$ cat src/rtl/pwm_capture.sv
// PWM high-time / period capture with a valid/ready result port, overrun
// and stuck-input detection. All timing is in clkCore cycles.
module pwm_capture #(
  parameter int unsigned WIDTH       = 16,
  parameter int unsigned SYNC_STAGES = 2
) (
  input  logic             clkCore,
  input  logic             reset,
  input  logic             en,
  input  logic             pwm_in,
  output logic [WIDTH-1:0] high_cnt,
  output logic [WIDTH-1:0] period_cnt,
  output logic             valid,
  input  logic             ready,
  output logic             overrun,
  output logic             stuck,
  output logic             stuck_level
);

  typedef enum logic [1:0] {S_IDLE, S_ARM, S_HIGH, S_LOW} state_t;

  localparam logic [WIDTH-1:0] CNT_MAX = '1;
  localparam logic [WIDTH-1:0] CNT_ONE = WIDTH'(1);

  logic [SYNC_STAGES-1:0] r_sync;
  logic                   r_hist;
  state_t                 r_state;
  logic [WIDTH-1:0]       r_cnt;
  logic [WIDTH-1:0]       r_high;

  logic w_sync;
  logic w_rise;
  logic w_fall;
  logic w_accept;
  logic w_cnt_max;

  assign w_sync    = r_sync[SYNC_STAGES-1];
  assign w_rise    = w_sync & ~r_hist;
  assign w_fall    = ~w_sync & r_hist;
  assign w_accept  = valid & ready;
  assign w_cnt_max = (r_cnt == CNT_MAX);

  always_ff @(posedge clkCore or posedge reset) begin
    if (reset) begin
      r_sync <= '0;
      r_hist <= 1'b0;
    end else begin
      r_sync <= {r_sync[SYNC_STAGES-2:0], pwm_in};
      r_hist <= w_sync;
    end
  end

  always_ff @(posedge clkCore or posedge reset) begin
    if (reset) begin
      r_state     <= S_IDLE;
      r_cnt       <= '0;
      r_high      <= '0;
      high_cnt    <= '0;
      period_cnt  <= '0;
      valid       <= 1'b0;
      overrun     <= 1'b0;
      stuck       <= 1'b0;
      stuck_level <= 1'b0;
    end else if (!en) begin
      // Result port is frozen while disabled; only the flags are cleared.
      r_state <= S_IDLE;
      r_cnt   <= '0;
      overrun <= 1'b0;
      stuck   <= 1'b0;
    end else begin
      if (r_state != S_IDLE) begin
        if (w_rise)
          r_cnt <= CNT_ONE;
        else if (!w_cnt_max)
          r_cnt <= r_cnt + CNT_ONE;
      end

      if (w_accept)
        valid <= 1'b0;

      if (w_rise || w_fall)
        stuck <= 1'b0;

      case (r_state)
        S_IDLE: r_state <= S_ARM;

        S_ARM: begin
          if (w_rise)
            r_state <= S_HIGH;
        end

        S_HIGH: begin
          if (w_fall) begin
            r_high  <= r_cnt;
            r_state <= S_LOW;
          end else if (w_cnt_max) begin
            stuck       <= 1'b1;
            stuck_level <= w_sync;
            r_state     <= S_ARM;
          end
        end

        S_LOW: begin
          if (w_rise) begin
            // A publish overrides the accept-clear above in the same cycle.
            if (!valid || ready) begin
              high_cnt   <= r_high;
              period_cnt <= r_cnt;
              valid      <= 1'b1;
            end else begin
              overrun <= 1'b1;
            end
            r_state <= S_HIGH;
          end else if (w_cnt_max) begin
            stuck       <= 1'b1;
            stuck_level <= w_sync;
            r_state     <= S_ARM;
          end
        end

        default: r_state <= S_IDLE;
      endcase
    end
  end

endmodule

$ cat config.mk
export PLATFORM = ihp-sg13g2
export DESIGN_NAME = pwm_capture
export DESIGN_NICKNAME = d
export VERILOG_FILES = /design/src/rtl/pwm_capture.sv
export SDC_FILE = /design/constraint.sdc
export NUM_CORES = 1
export LEC_CHECK = 0
export ABC_CLOCK_PERIOD_IN_PS = 3370
export BUFFER_PORTS_ARGS = -buffer_cell sg13g2_buf_2
export CAP_MARGIN = 20
export CELL_PAD_IN_SITES_DETAIL_PLACEMENT = 2
export CELL_PAD_IN_SITES_GLOBAL_PLACEMENT = 2
export CORE_ASPECT_RATIO = 2
export CORE_MARGIN = 22
export CORE_UTILIZATION = 35
export CTS_BUF_LIST = sg13g2_buf_8
export CTS_CLUSTER_DIAMETER = 50
export DETAILED_ROUTE_END_ITERATION = 6
export HOLD_SLACK_MARGIN = 0.06
export PLACE_DENSITY_LB_ADDON = 0.1
export SYNTH_ARGS = -nofsm -noshare
export SYNTH_HDL_FRONTEND = slang
export SYNTH_SLANG_ARGS = --single-unit
$ cat constraint.sdc
create_clock -name clkCore -period 3.37 [get_ports clkCore]
set_input_delay 0.337 -clock clkCore [delete_from_list [all_inputs] [get_ports clkCore]]
set_output_delay 0.337 -clock clkCore [all_outputs]
set_load 0.1 [all_outputs]
==> results of run 1 <==
per-stage QoR:
step,hold slack [ns],setup slack (ns)
finish,0.194,1.61
global placement,0.190,1.54
detailed placement,0.188,1.49
CTS,0.182,1.58
floorplan,0.184,1.55
global route,0.168,1.46
metal layers:
layer	vias up	track usage (%)	wire length (um)	part of all wire [%]
Metal5	-	0	0	0
Metal3	15	7.10	4320	39
Metal2	977	15.1	6540	59
Metal4	0	0	145	1.3
Metal1	1121	-	-	-
logic make-up after synthesis:
kind of cell,after synthesis,synth area share [%]
AND/OR/NAND/NOR,82,14.2
flip-flops,73,61.0
multiplexers,48,14.9
AO/OA/AOI/OAI,31,5.39
buffers and inverters,18,4.49
state kept, by name, summed over array words and instances (netlist names):
register     flops
overrun          1
stuck_level      1
high_cnt        16
stuck            1
r_cnt           16
r_sync           2
r_high          16
r_hist           1
r_state          2
valid            1
period_cnt      16
cells in the mapped netlist, types with 2 or more instances:
library cell | number | area, um^2
nor4_2 | 2 | 43.5
nor2b_1 | 4 | 36.3
inv_1 | 8 | 43.5
nor4_1 | 4 | 43.5
nand3_1 | 4 | 36.3
mux2_1 | 46 | 835
nand4_1 | 11 | 120
mux2_2 | 2 | 39.9
nor3_1 | 8 | 72.6
nor3_2 | 2 | 32.7
o21ai_1 | 12 | 109
a21o_1 | 3 | 38.1
nand2b_1 | 4 | 36.3
and2_1 | 6 | 54.4
nand2_2 | 2 | 21.8
buf_8 | 9 | 212
nand2_1 | 10 | 72.6
a21oi_1 | 11 | 99.8
dfrbpq_1 | 73 | 3580
and4_1 | 5 | 72.6
nor2_1 | 12 | 87.1
a221oi_1 | 4 | 58.1
final cells by class:
type / instances / share of cell area [%]
clock buffers: 17 / 6.07
clock inverters: 7 / 0.577
inverters: 9 / 0.770
multi-input cells: 161 / 30.6
flip-flops and latches: 73 / 54.2
repair buffers: 61 / 7.81
how the worst max path moves through the flow:
stage,to,cells past startpoint,slack (ns)
floorplan,high_cnt[0],1,1.55
global placement,period_cnt[11],6,1.54
detailed placement,high_cnt[3],6,1.49
CTS,high_cnt[14],6,1.58
global route,high_cnt[3],6,1.46
finish,high_cnt[3],6,1.61
worst register-to-register path: cells and delay by family, from the launching register on:
family / cells / stage delay [ns]
buf+inv: 2 / 0.56
simple gates: 3 / 0.63
mux: 1 / 0.21
flops: 1 / 0.24
where the power goes:
part / switching, W / internal [W] / total, W
logic: 0.0000401 / 0.0000154 / 0.0000555
registers: 0.00000697 / 0.00118 / 0.00119
clock network: 0.000240 / 0.000373 / 0.000614
total: 0.000287 / 0.00157 / 0.00186
==> results.json, run 1 <==
{
  "outcome": "finished, violations left",
  "violations": "max-fanout violations",
  "hold_viol": 0,
  "grt_pass1_wl_um": 17100,
  "hold_start": "pwm_in",
  "cp.required_ns": 3.48,
  "firstDrtPassIters": 4,
  "fmax_mhz": 567,
  "core_um2": 16500,
  "worstSetupStartpoint": "r_sync[1]",
  "cts_tree": "built",
  "numCtsBuffers": 17,
  "fin_util_pct": 39.9,
  "dp_hpwl_um": 8250,
  "hold_depth": 1,
  "yosysWarnings": 1,
  "critical_path_class": "flop to flop",
  "syn_to_final_growth_pct": 12.7,
  "start_util_pct": 35.4,
  "finClkSkew_ns": 0.00621,
  "die_width_um": 135,
  "tightest_slew_ns": 0.495,
  "first_global_vias": 2336,
  "num-fill-cells": 1079,
  "synth_seq_area_share_pct": 61.0,
  "reg2regPathDepth": 6,
  "antenna_cells": 0,
  "vias": 2113,
  "drv_slew": 0,
  "place_area_um2": 6160,
  "period_minus_slack_ns": 1.76,
  "min_period_over_period_pct": 52.3,
  "htree_levels": 4,
  "leakagePower_nw": 643,
  "antenna_found_initial": 0,
  "stdcell_count": 328,
  "ir_worst_vdd_uv": 2070,
  "root_buffer": "buf_8",
  "clock_latency_ns": 0.23,
  "final_nets": 328,
  "synth_flop_cell": "dfrbpq_1",
  "max-slew-margin-rel_pct": 80.2,
  "cts.repair.resized": 0,
  "path_delay_family": "simple AND/OR/NAND/NOR gates",
  "drv_fanout": 1,
  "grt_max_degree": 17,
  "hold-path-endpoint": "r_sync[0]",
  "synth_nets": 257,
  "worstPathArrival_ns": 1.87,
  "drive_above_1_share_pct": 21.3,
  "setup_tns_ns": 0,
  "multi_input_area_um2": 2020,
  "place_inst": 304,
  "drt-wirelength-per-cell_um": 33.6,
  "hold_class": "input port to flop",
  "path_cells": "nor2b_2 -> nand2_2 -> nor3_2 -> buf_1 -> buf_1 -> mux2_1",
  "vias_per_cell": 6.44,
  "grt_use_total_pct": 5.31,
  "crit_top_cell": "buf_1",
  "numPortBuffers": 40,
  "cp-end-kind": "flop",
  "final_cell_mix": "dfrbpq_1 (73), mux2_1 (46), buf_2 (40)",
  "power_per_cell_area_nw_per_um2": 282,
  "clk_pin_slew_ns": 0.03,
  "die_h_um": 227,
  "syn_area_um2": 5860,
  "cp-start-kind": "flop",
  "ctsHoldBuffers": 0,
  "synth.avg_cell_area_um2": 23.2,
  "gp_congestion": 0.483,
  "mostFrequentLayoutCell": "dfrbpq_1",
  "reg2reg_from": "r_sync[1]",
  "ios": 41,
  "tap_cells": 0,
  "wirelength_um": 11000,
  "cap_violations": 0,
  "drt-initial-drc-count": 100,
  "ant_nets": 0,
  "drc": 0,
  "synth_cell_types": 32,
  "slowest_stage": "nor3_2",
  "reg2reg_setup_slack_ns": 1.61,
  "clock_sinks": 73,
  "crit_fanout": 8,
  "final_area_um2": 6600,
  "regArea_um2": 3580,
  "slowest_delay_ns": 0.33,
  "totalPowerFinal_w": 0.00186,
  "setup_violations": 0,
  "overflow": 0,
  "synth-seq-cells": 73,
  "rsz0062_at_grt": "no",
  "path_buf_inv": 2,
  "synthCells": 252,
  "rows": 48,
  "worst_r2r_endpoint": "high_cnt[3]",
  "clockBufferDepth": 2,
  "post-cts-setup-buffer-count": 0,
  "dieArea_um2": 30800
}
Power figures use the tool's default switching activity.
==> run 2: changes to the inputs <==
Settings changed: ABC_CLOCK_PERIOD_IN_PS 3370 to 1600.
Clock period 3.37 ns to 1.6 ns, I/O delays scaled along.
==> results.json, run 2 (synthesis gave the netlist of run 1 again) <==
{
  "outcome": "finished, violations left",
  "violations": "max-fanout violations",
  "post-cts-setup-buffer-count": 0,
  "finClkSkew_ns": 0.00318,
  "antenna_found_initial": 0,
  "gp_congestion": 0.482,
  "drv_fanout": 1,
  "grt_use_total_pct": 5.55,
  "root_buffer": "buf_8",
  "clock_latency_ns": 0.23,
  "drive_above_1_share_pct": 22.9,
  "drt-wirelength-per-cell_um": 33.4,
  "final_area_um2": 6720,
  "overflow": 0,
  "final_nets": 341,
  "numCtsBuffers": 17,
  "die_h_um": 227,
  "wl_metal3_um": 4360,
  "vias": 2220,
  "numPortBuffers": 40,
  "ant_nets": 0,
  "htree_levels": 4,
  "first_global_vias": 2507,
  "final_cell_mix": "dfrbpq_1 (73), buf_2 (47), mux2_1 (46)",
  "leakagePower_nw": 639,
  "route.metal4.wl_um": 148,
  "dp_hpwl_um": 8650,
  "clk_pin_slew_ns": 0.03,
  "grt_max_degree": 17,
  "clockBufferDepth": 2,
  "drv_slew": 0,
  "core_um2": 16500,
  "mostFrequentLayoutCell": "dfrbpq_1",
  "fmax_mhz": 713,
  "hold_viol": 0,
  "place_area_um2": 6260,
  "ios": 41,
  "drc": 0,
  "die_width_um": 135,
  "cts.repair.resized": 0,
  "wl_metal2_um": 6890,
  "power_per_cell_area_nw_per_um2": 582,
  "worstPathArrival_ns": 1.51,
  "period_minus_slack_ns": 1.40,
  "cts_tree": "built",
  "min_period_over_period_pct": 87.7,
  "ctsHoldBuffers": 1,
  "whs_ns": 0.186,
  "vias_per_cell": 6.51,
  "firstDrtPassIters": 4,
  "tap_cells": 0,
  "drt-initial-drc-count": 83,
  "critical_path_class": "flop to flop",
  "rows": 48,
  "cap_violations": 0,
  "cp.required_ns": 1.71,
  "rsz0062_at_grt": "no",
  "setup_violations": 0,
  "cp-start-kind": "flop",
  "antenna_cells": 0,
  "syn_to_final_growth_pct": 14.7,
  "start_util_pct": 35.4,
  "dieArea_um2": 30800,
  "ir_worst_vdd_uv": 4090,
  "setup_tns_ns": 0,
  "reg2regPathDepth": 6,
  "hold_class": "input port to async pin",
  "clock_sinks": 73,
  "wirelength_um": 11400,
  "max-slew-margin-rel_pct": 82.9,
  "cp-end-kind": "flop",
  "grt_pass1_wl_um": 18000,
  "tightest_slew_ns": 0.429,
  "crit_fanout": 8
}
-- run 2: final cells by class --
class / count / area, um^2
clock buffer: 17 / 401
clock inverter: 7 / 38.1
fill: 1072 / 9830
inverter: 9 / 52.6
multi-input combinational: 161 / 2020
sequential: 73 / 3580
timing repair buffer: 74 / 631
-- run 2: power breakdown --
group	total [W]	internal, W	switching (W)
clock network	0.00128	0.000785	0.000492
registers	0.00251	0.00250	0.0000114
logic	0.000126	0.0000366	0.0000893
total	0.00391	0.00332	0.000593
-- run 2: routing by layer --
metal / global-route usage (%) / part of all wire (%)
Metal2: 16.0 / 60
Metal3: 7.27 / 38
Metal4: 0 / 1.3
Metal5: 0 / 0
-- run 2: path summary, 6_finish.rpt --
| path | startpoint | end | slack (ns) |
|---|---|---|---|
| setup reg to reg | r_sync[1] | high_cnt[11] | 0.20 |
| hold reg to reg | r_sync[0] | r_sync[1] | 0.19 |
| min in group clkCore | ready | valid | 0.19 |
| hold / removal | reset | period_cnt[2] | 0.19 |
| setup / recovery | r_sync[1] | high_cnt[11] | 0.20 |
| max in group asynchronous | reset | high_cnt[14] | 0.96 |
-- run 2: critical path, cell delays in order, from the launching register on --
cell and delay (ns):
dfrbpq_1 0.24, nor2b_2 0.20, nand2_2 0.10, nor3_2 0.17, buf_2 0.19, buf_2 0.19, mux2_1 0.19
-- run 2: through the flow --
stage          util [%]  power [W]  std cells  worst slack (ns)
2_1_floorplan         -    0.00262        252             0.364
3_3_place_gp       37.9    0.00265        316             0.185
3_5_place_dp       37.9    0.00266        316             0.149
4_1_cts            40.6    0.00394        341             0.152
5_1_grt            40.6    0.00403        341            0.0642
6_report           40.6    0.00391        341             0.197
==> run 3: changes to the inputs <==
Settings changed: RECOVER_POWER set to 50.
==> results.json, run 3 (synthesis gave the netlist of run 1 again) <==
{
  "period_minus_slack_ns": 1.42,
  "drv_fanout": 1,
  "wl_metal3_um": 4360,
  "drt-initial-drc-count": 85,
  "path_delay_family": "simple AND/OR/NAND/NOR gates",
  "path_buf_inv": 2,
  "final_cell_mix": "dfrbpq_1 (73), mux2_1 (46), buf_1 (44)",
  "drt-wirelength-per-cell_um": 33.3,
  "tightest_slew_ns": 0.424,
  "final_nets": 341,
  "wirelength_um": 11400,
  "hold_depth": 4,
  "setup_violations": 0,
  "setup_tns_ns": 0,
  "gp_congestion": 0.482,
  "pwr-share-clk_pct": 32.7,
  "switching_share_pct": 15.1,
  "cp.required_ns": 1.71,
  "finClkSkew_ns": 0.00339,
  "grt_pass1_wl_um": 18000,
  "leakagePower_nw": 639,
  "outcome": "finished, violations left",
  "tap_cells": 0,
  "whs_ns": 0.186,
  "crit_top_cell": "buf_2",
  "max-slew-margin-rel_pct": 83.1,
  "pwr-share-seq_pct": 64.2,
  "hold_viol": 0,
  "ir_worst_vdd_uv": 3700,
  "dieArea_um2": 30800,
  "stdcell_count": 341,
  "highest_layer": "Metal4",
  "core_um2": 16500,
  "syn_to_final_growth_pct": 14.1,
  "drc": 0,
  "clock_sinks": 73,
  "vias_per_cell": 6.49,
  "root_buffer": "buf_8",
  "path_cells": "nor2b_2 -> nand2_2 -> nor3_2 -> buf_2 -> buf_2 -> mux2_1",
  "reg2regPathDepth": 6,
  "grt_use_total_pct": 5.55,
  "min_period_over_period_pct": 88.5,
  "cp-start-kind": "flop",
  "cts.repair.resized": 0,
  "ios": 41,
  "grt_max_degree": 17,
  "htree_levels": 4,
  "clock_latency_ns": 0.23,
  "die_h_um": 227,
  "fin_ws_ns": 0.184,
  "slowest_delay_ns": 0.25,
  "fin_util_pct": 40.4,
  "p_int_w": 0.00331,
  "cp-end-kind": "flop",
  "mostFrequentLayoutCell": "dfrbpq_1",
  "antenna_found_initial": 0,
  "antenna_cells": 0,
  "clk_pin_slew_ns": 0.03,
  "rows": 48,
  "cap_violations": 0,
  "rsz0062_at_grt": "no",
  "numPortBuffers": 40,
  "start_util_pct": 35.4,
  "numCtsBuffers": 17,
  "route.metal4.wl_um": 96,
  "power_per_cell_area_nw_per_um2": 584,
  "drive_above_1_share_pct": 17.3,
  "firstDrtPassIters": 4,
  "drv_slew": 0,
  "crit_fanout": 8,
  "clockBufferDepth": 2,
  "crit_cells": 6,
  "vias": 2212,
  "combPwrFrac_pct": 3.2,
  "dp_hpwl_um": 8650,
  "wl_metal2_um": 6910,
  "hold_class": "input port to flop",
  "place_inst": 316,
  "worstPathArrival_ns": 1.52,
  "die_width_um": 135,
  "slowest_stage": "dfrbpq_1",
  "fmax_mhz": 706,
  "place_ws_ns": 0.149,
  "first_global_vias": 2507,
  "ant_nets": 0,
  "p_switching_w": 0.000591,
  "cts_tree": "built",
  "overflow": 0,
  "violations": "max-fanout violations",
  "critical_path_class": "flop to flop"
}
run 3: metrics by stage:
stage / cell area (um^2) / power, W
2_1_floorplan: 5860 / 0.00262
3_3_place_gp: 6260 / 0.00265
3_5_place_dp: 6260 / 0.00266
4_1_cts: 6720 / 0.00394
5_1_grt: 6680 / 0.00403
6_report: 6680 / 0.00391
run 3: final timing paths:
kind / startpoint / end / slack (ns)
max: r_sync[1] / high_cnt[11] / 0.18
min: ready / valid / 0.19
max reg2reg: r_sync[1] / high_cnt[11] / 0.18
min reg2reg: r_sync[0] / r_sync[1] / 0.19
max in group asynchronous: reset / r_high[9] / 0.76
min in group asynchronous: reset / period_cnt[2] / 0.27
run 3: final cells by class:
cell class	instances	area (um^2)
Fill cell	1076	9860
Sequential cell	73	3580
Multi-Input combinational cell	161	2020
Timing Repair Buffer	74	599
Clock buffer	17	401
Inverter	9	50.8
Clock inverter	7	38.1
run 3: tightest hold or removal path: stages:
cell,delay (ns)
buf_2,0.06
inv_1,0.03
o21ai_1,0.06
o21ai_1,0.04
run 3: metal layers:
layer | track usage [%] | up-vias
Metal5 | 0 | -
Metal4 | 0 | 0
Metal3 | 7.27 | 10
Metal2 | 16.0 | 1043
Metal1 | - | 1159
run 3: power by group through the flow:
stage | clock [W] | combinational [W] | sequential [W]
2_1_floorplan | 0 | 0.0000761 | 0.00255
3_3_place_gp | 0 | 0.000125 | 0.00253
3_5_place_dp | 0 | 0.000127 | 0.00253
4_1_cts | 0.00131 | 0.000129 | 0.00251
5_1_grt | 0.00138 | 0.000138 | 0.00251
6_report | 0.00128 | 0.000124 | 0.00251
run 3: what timing repair did:
item / 4_1_cts / 5_1_grt
endpoints found under the setup margin: 0 / 0
endpoints found under the hold margin: 1 / 0
hold buffers: 1 / 0
setup buffers: 0 / 0
